==> config.mk <==
export PLATFORM = asap7
export DESIGN_NAME = uart_tx
export DESIGN_NICKNAME = d
export VERILOG_FILES = /design/src/rtl/uart_pkg.sv /design/src/rtl/uart_baud_tick.sv /design/src/rtl/uart_tx.sv
export SDC_FILE = /design/constraint.sdc
export NUM_CORES = 1
export LEC_CHECK = 0
export ABC_AREA = 1
export BUFFER_PORTS_ARGS = -buffer_cell BUFx2_ASAP7_75t_R
export CAP_MARGIN = 40
export CORE_ASPECT_RATIO = 0.5
export CORE_MARGIN = 1
export CORE_UTILIZATION = 55
export CORNER = BC
export DETAILED_ROUTE_END_ITERATION = 16
export GPL_ROUTABILITY_DRIVEN = 0
export PLACE_DENSITY = 0.78
export SETUP_SLACK_MARGIN = 10.0
export SLEW_MARGIN = 20
export SYNTH_ARGS = -nofsm -noshare
export SYNTH_HDL_FRONTEND = slang
export SYNTH_SLANG_ARGS = --single-unit
==> constraint.sdc <==
# times in ps, capacitances in fF
create_clock -name clk -period 170 [get_ports clk]
set_input_delay 34 -clock clk [delete_from_list [all_inputs] [get_ports clk]]
set_output_delay 34 -clock clk [all_outputs]
set_load 1 [all_outputs]
==> src/rtl/uart_pkg.sv <==
// Shared UART constants and state encoding for the tx and rx paths.
// Holds frame width, default bit period and the baud counter width helper.
package uart_pkg;

  localparam int DATA_W = 8;
  localparam int IDX_W  = 3;
  localparam int CLKS_PER_BIT_DEF = 10417;

  typedef enum logic [2:0] {
    IDLE   = 3'd0,
    START  = 3'd1,
    DATA   = 3'd2,
    PARITY = 3'd3,
    STOP   = 3'd4
  } uart_state_e;

  // A one-cycle bit period still needs a 1-bit counter.
  function automatic int cnt_w(input int n);
    return (n > 1) ? $clog2(n) : 1;
  endfunction

endpackage

==> src/rtl/uart_baud_tick.sv <==
// Baud counter: counts 0..CLKS_PER_BIT-1 while enabled, held at 0 otherwise.
// Ports: clk, rst (sync, high), en_i, tick_o (high on the last count).
module uart_baud_tick
  import uart_pkg::*;
#(
  parameter int CLKS_PER_BIT = CLKS_PER_BIT_DEF
) (
  input  logic clk,
  input  logic rst,
  input  logic en_i,
  output logic tick_o
);

  localparam int CW = cnt_w(CLKS_PER_BIT);
  localparam logic [CW-1:0] LAST = CW'(CLKS_PER_BIT - 1);

  logic [CW-1:0] cnt_q;
  logic [CW-1:0] cnt_d;

  assign tick_o = en_i && (cnt_q == LAST);

  always_comb begin
    cnt_d = cnt_q;
    if (!en_i) begin
      cnt_d = '0;
    end else if (cnt_q == LAST) begin
      cnt_d = '0;
    end else begin
      cnt_d = cnt_q + 1'b1;
    end
  end

  always_ff @(posedge clk) begin
    if (rst) begin
      cnt_q <= '0;
    end else begin
      cnt_q <= cnt_d;
    end
  end

endmodule

==> src/rtl/uart_tx.sv <==
// UART transmitter: start, 8 data bits LSB first, optional even parity, stop.
// Ports: clk, rst, data/data_valid/data_ready in, tx line, busy, done pulse.
module uart_tx
  import uart_pkg::*;
#(
  parameter int CLKS_PER_BIT = CLKS_PER_BIT_DEF,
  parameter bit PARITY_EN    = 1'b1
) (
  input  logic              clk,
  input  logic              rst,
  input  logic [DATA_W-1:0] data,
  input  logic              data_valid,
  output logic              data_ready,
  output logic              tx,
  output logic              busy,
  output logic              done
);

  localparam logic [IDX_W-1:0] LAST_IDX = IDX_W'(DATA_W - 1);

  uart_state_e state_q;
  uart_state_e state_d;

  logic [DATA_W-1:0] shift_q;
  logic [DATA_W-1:0] shift_d;
  logic [IDX_W-1:0]  idx_q;
  logic [IDX_W-1:0]  idx_d;
  logic              par_q;
  logic              par_d;
  logic              tx_q;
  logic              tx_d;
  logic              done_q;
  logic              done_d;
  logic              bit_tick;
  logic              accept;

  assign data_ready = (state_q == IDLE);
  assign busy       = (state_q != IDLE);
  assign accept     = data_valid && data_ready;
  assign tx         = tx_q;
  assign done       = done_q;

  uart_baud_tick #(
    .CLKS_PER_BIT(CLKS_PER_BIT)
  ) u_baud (
    .clk   (clk),
    .rst   (rst),
    .en_i  (busy),
    .tick_o(bit_tick)
  );

  // tx_d is the line value for the state being entered, so the
  // registered tx changes on the same edge as the state.
  always_comb begin
    state_d = state_q;
    shift_d = shift_q;
    idx_d   = idx_q;
    par_d   = par_q;
    tx_d    = tx_q;
    done_d  = 1'b0;
    unique case (state_q)
      IDLE: begin
        tx_d = 1'b1;
        if (accept) begin
          state_d = START;
          shift_d = data;
          par_d   = ^data;
          idx_d   = '0;
          tx_d    = 1'b0;
        end
      end
      START: begin
        if (bit_tick) begin
          state_d = DATA;
          tx_d    = shift_q[0];
        end
      end
      DATA: begin
        if (bit_tick) begin
          shift_d = shift_q >> 1;
          if (idx_q == LAST_IDX) begin
            idx_d = '0;
            if (PARITY_EN) begin
              state_d = PARITY;
              tx_d    = par_q;
            end else begin
              state_d = STOP;
              tx_d    = 1'b1;
            end
          end else begin
            idx_d = idx_q + 1'b1;
            tx_d  = shift_q[1];
          end
        end
      end
      PARITY: begin
        if (bit_tick) begin
          state_d = STOP;
          tx_d    = 1'b1;
        end
      end
      STOP: begin
        if (bit_tick) begin
          state_d = IDLE;
          tx_d    = 1'b1;
          done_d  = 1'b1;
        end
      end
      default: begin
        state_d = IDLE;
        tx_d    = 1'b1;
      end
    endcase
  end

  always_ff @(posedge clk) begin
    if (rst) begin
      state_q <= IDLE;
      shift_q <= '0;
      idx_q   <= '0;
      par_q   <= 1'b0;
      tx_q    <= 1'b1;
      done_q  <= 1'b0;
    end else begin
      state_q <= state_d;
      shift_q <= shift_d;
      idx_q   <= idx_d;
      par_q   <= par_d;
      tx_q    <= tx_d;
      done_q  <= done_d;
    end
  end

endmodule

==> results of run 1 <==
## critical path, cell delays in order, from the launching register on
cell and delay, ps:
DFFHQNx2 49, BUFx6f 18, INVx4 5, AND3x4 29, INVx11 10, NOR3x1 29, OAI21x1 12, AOI21x1 9
## kinds of logic after synthesis
family                    after synthesis  synth area share
AOI/OAI and AO/OA                      54            0.1877
buffers and inverters                  47            0.1228
DFF                                    31            0.2739
and+or+nand+nor                       100            0.3670
xor gates and xnor gates               10           0.04859
## through the flow
stage,std cells,area [µm²],util
3_5_place_dp,312,36.01,0.6436
6_report,354,41.68,0.7449
2_1_floorplan,242,33.20,-
5_1_grt,354,41.68,0.7449
3_3_place_gp,312,36.01,0.6436
4_1_cts,344,39.85,0.7121
## flip-flops by register name, summed over array words and instances (netlist names)
signal and count:
idx_q 3, u_baud.cnt_q 14, done 1, tx 1, shift_q 8, par_q 1, state_q 3
## area by class of cell
cell class | count | area share
Inverter | 38 | 0.05037
Sequential cell | 31 | 0.2197
Tap cell | 38 | 0.02658
Multi-Input combinational cell | 165 | 0.5026
Clock buffer | 8 | 0.01959
Timing Repair Buffer | 74 | 0.1812
## per-layer routing
metal / up-vias / part of all wire
M4: 19 / 0.059
M5: 0 / 0.027
M7: - / 0
M3: 82 / 0.53
M2: 1206 / 0.38
M6: 0 / 0
M1: 912 / -
## placed cells by master (no fill, tap or decap), types with 6 or more instances in the layout
cell	netlist	routed
BUFx6f	1	12
BUFx3	0	46
NAND2x2	13	17
AOI21x1	21	21
AND3x4	6	6
BUFx2	1	13
NAND2x1	26	22
DFFHQNx2	0	8
NOR2x1	17	16
XOR2x2	7	7
NAND3x1	16	12
AND2x2	7	6
INVx1	29	27
DFFHQNx1	31	23
OAI21x1	27	27
## power breakdown
part | leakage, nW | switching (mW) | internal [mW]
combinational | 26.6 | 0.230 | 0.199
clock | 0.598 | 0.0977 | 0.106
sequential | 5.42 | 0.0217 | 0.314
total | 32.7 | 0.350 | 0.618
## path summary, 6_finish.rpt
check                             endpoint        from  slack (ps)
worst max-delay path            shift_q[2]  state_q[1]          -6
worst min-delay path            shift_q[7]     data[7]          12
worst max register to register  shift_q[2]  state_q[1]          -6
worst min register to register  shift_q[6]  shift_q[7]          47
## timing repair
item                       4_1_cts  5_1_grt
setup endpoints to repair       29       31
resized for setup               12       14
gates cloned                     1        0
setup buffers                   23       10
pin swaps                       15       14
==> metrics.txt, run 1 <==
outcome finished, violations left; failing checks negative setup slack; M4 wire length 35 µm; Hold Buf Count CTS 0; leakage power total 32.65 nW; post-DR vias/cell 6.268; Root Driver BUFx4; clock buffer count from CTS 5; Crit Path Category reg2reg; Synth area leader DFFHQNx1; area of the multi-input gates 20.95 µm²; grt peak-use layer M3; Slew Limit Fails 0; Max VDD drop 10.74 mV; worst hold path type in2reg; Final ANT Viol Nets 0; fin crit period 176.5 ps; worst-margin pin slew 57.94 ps; Synth async-reset ratio 0; Residual DRC 0; WHS Path Cells 3; count leader, synth DFFHQNx1; setup ws final -6.453 ps; predominant post-synthesis flop cell DFFHQNx1; reg2reg path depth 7; setup violators final 20; register area share after synthesis 0.2739; Cell Rows 19; nets@finish 326; post-synthesis cell type count 33; largest net degree at the start of global routing 16; # diodes 0; H-tree depth 2; Area Growth Syn to Fin 26.28%; clock sinks 31; M4 global-route usage 0.02412; Required @ worst endpoint 199 ps; initial cell density of the core 0.5899; gr usage total 0.07387; DIE WIDTH 12.96 µm; Ys Warns 1; register area 9.156 µm²; Commonest cells post-synth DFFHQNx1, INVx1, OAI21x1; post-route clock skew 2.652 ps; Synth area leaders DFFHQNx1, OAI21x1, NAND3x1; global-route wire length before repair 938 µm; TNS Setup -64.61 ps; Synth Instances 242; syn avg cell area 0.1364 µm²; DR iter-0 viols 23; Worst EP arrival 205 ps; number of global-route vias before repair 2248; CTS clk-pin slew, worst paths 16 ps; Power Density 23230 mW/mm²; CP Capture Type flip-flop; period utilization 1.038; die area 96.88 µm²; Tot Pwr 968.3 µW; # fillers 220; final WL 593 µm; Slew headroom 0.8189; M3 GRT Util 0.1571; CTS Buffer Depth 2; Hold WS 11.70 ps; IO Pins 15; routed wire length per instance 1.675 µm; max_cap viols 0; DRT M2 WL 224 µm; M2 Usage GRT 0.1556; element type at the critical path start flip-flop; Max FO, Critical Path 6; Detailed Routing Iterations Pass 1 3; core footprint 55.96 µm²; hpwl dp 381.4 µm; fmax 5667 MHz; die height 7.478 µm; syn_nets 253; gr ovfl total 0; worst skew pair latency 41 ps; M3 wire len 316 µm; CTS tree built; Syn Std Cell Area 33.01 µm²; pre-CTS WS 0.1543 ps; Buffers on Ports 14; endpoints failing hold 0; share of layout cells above drive strength 1 0.5032; via count 2219; top-area cell type share of the netlist area 0.2739; unrepaired setup endpoints after global routing true; flops & latches, synth 31
No activity file was read; power rests on OpenSTA's default activity.
==> run 2: changes to the inputs <==
--- a/config.mk
+++ b/config.mk
@@ -11,4 +11,4 @@
 export CORE_ASPECT_RATIO = 0.5
-export CORE_MARGIN = 1
-export CORE_UTILIZATION = 55
+export CORE_MARGIN = 2
+export CORE_UTILIZATION = 60
 export CORNER = BC
@@ -16,3 +16,3 @@
 export GPL_ROUTABILITY_DRIVEN = 0
-export PLACE_DENSITY = 0.78
+export PLACE_DENSITY = 0.81
 export SETUP_SLACK_MARGIN = 10.0
==> constraint.sdc (replaced) <==
# times in ps, capacitances in fF
create_clock -name clk -period 226 [get_ports clk]
set_input_delay 45.2 -clock clk [delete_from_list [all_inputs] [get_ports clk]]
set_output_delay 45.2 -clock clk [all_outputs]
set_load 5 [all_outputs]
==> metrics.txt, run 2 (synthesis gave the netlist of run 1 again) <==
Tot Pwr 625.9 µW (-35%); share of layout cells above drive strength 1 0.3164 (-0.1868); most frequent cells in the layout DFFHQNx1, INVx1, OAI21x1, NAND2x1, AOI21x1; worst-margin pin slew 70.20 ps (+12.26 ps); WHS Endpoint shift_q[7]; element type at the critical path start flip-flop; setup violators final 0 (-100%); Max VDD drop 6.221 mV (-42%); clock sinks 31 (unchanged); CTS tree built; post-CTS sizing 0 (-12); clock buffer count from CTS 5 (unchanged); # diodes 0 (unchanged); initial cell density of the core 0.6517 (+0.06181); max reg flops 14 (unchanged); Crit Reg-Reg Endpoint u_baud.cnt_q[13]; post-DR vias/cell 6.363 (+1.5%); number of global-route vias before repair 1807 (-20%); CTS Buffer Depth 2 (unchanged); core footprint 50.65 µm² (-9.5%); post-route clock skew 2.749 ps (+0.09731 ps); unrepaired setup endpoints after global routing false; worst skew pair latency 37 ps (-5 ps); setup ws final 19.80 ps (+26.26 ps); max_cap viols 0 (unchanged); routed wire length per instance 1.575 µm (-6.0%); Slew Limit Fails 0 (unchanged); final WL 460 µm (-22%); Power Density 18440 mW/mm² (-21%); die area 134.0 µm² (+38%); gr usage total 0.04511 (-0.02876); Final Instance Area 33.94 µm² (-19%); leakage power total 21.11 nW (-35%); commonest non-fill, non-tap cell in the layout DFFHQNx1; reg2reg path depth 6 (-1); die height 9.245 µm (+24%); global-route wire length before repair 806 µm (-14%); worst hold path type in2reg; pre-CTS WS 38.04 ps (+37.89 ps); Slew headroom 0.7806 (-0.03832); Final ANT Viol Nets 0 (unchanged); DIE WIDTH 14.49 µm (+12%); hpwl dp 361.6 µm (-5.2%); Cell Rows 18 (-1); Worst EP arrival 161 ps (-44 ps); flop2flop setup slack 37 ps (+43 ps); Max FO, Critical Path 6 (unchanged); Root Driver BUFx2; postcts setup bufs 0 (-100%); Placement Cell Area 33.23 µm² (-7.7%); period utilization 0.9124; most flop-heavy register u_baud.cnt_q; CTS clk-pin slew, worst paths 21 ps (+6 ps); Buffers on Ports 14 (unchanged); H-tree depth 2 (unchanged); final core occ 0.6701 (-0.07480); largest net degree at the start of global routing 16 (unchanged); IO Pins 15 (unchanged); nets@finish 267 (-18%); gr ovfl total 0 (unchanged); Hold Buf Count CTS 0 (unchanged); DR iter-0 viols 28 (+22%); fmax 4850 MHz; WHS Path Cells 3 (unchanged); outcome finished clean; Area Growth Syn to Fin 2.827%; fin crit period 206.2 ps; largest registers u_baud.cnt_q (14), shift_q (8); Detailed Routing Iterations Pass 1 3 (unchanged); worst hold start data[7]; Crit Path Category reg2out; endpoints failing hold 0 (unchanged); RR Startpoint u_baud.cnt_q[0]; Residual DRC 0 (unchanged); TNS Setup 0 ps (+64.61 ps); Required @ worst endpoint 181 ps (-18 ps); via count 1858 (-16%); CP Capture Type output pin
-- run 2: cell types whose count changed in the layout (fill, tap and decap cells not counted), sizes merged --
cell | previous run | this run
BUF | 82 | 23
NOR3 | 3 | 2
-- run 2: cell type report --
class / count / area, µm²
multi-input combinational: 164 / 19.92
fill: 271 / 16.71
sequential: 31 / 9.040
inverter: 38 / 2.027
timing repair buffer: 16 / 1.196
tap: 36 / 1.050
clock buffer: 7 / 0.7144
-- run 2: worst max-delay path, cell delays in order (launching register included) --
cell and delay (ps):
DFFHQNx1 58, NAND2x2 20, NOR2x2 15, INVx1 9
BUFx2 20
-- run 2: layer usage --
metal  part of all wire  vias to the layer above  track usage  routed length [µm]
M1                    -                      794            -                   -
M2                 0.41                     1002      0.09631                 189
M3                 0.52                       45      0.09303                 239
M4                0.050                       17      0.01952                  23
M5                0.015                        0     0.009110                   7
M6                    0                        0            0                   0
M7                    0                        -            0                   0
-- run 2: power by group --
| part | internal, mW | switching, mW |
|---|---|---|
| sequential | 0.233 | 0.0185 |
| clock | 0.0701 | 0.0703 |
| combinational | 0.0824 | 0.151 |
-- run 2: per-stage QoR --
| stage | hold slack [ps] | cells |
|---|---|---|
| 2_1_floorplan | 38.01 | 242 |
| 3_3_place_gp | 39.44 | 285 |
| 3_5_place_dp | 40.26 | 285 |
| 4_1_cts | 25.15 | 292 |
| 5_1_grt | 24.45 | 292 |
| 6_report | 25.46 | 292 |
-- run 2: worst max-delay path by stage --
stage | start | endpoint | slack, ps | depth (start not counted)
2_1_floorplan | state_q[0] | u_baud.cnt_q[9] | 53 | 6
5_1_grt | state_q[0] | busy | 12 | 4
4_1_cts | state_q[0] | busy | 18 | 4
6_report | state_q[0] | busy | 20 | 4
3_3_place_gp | u_baud.cnt_q[0] | u_baud.cnt_q[13] | 43 | 6
3_5_place_dp | u_baud.cnt_q[0] | u_baud.cnt_q[13] | 38 | 6
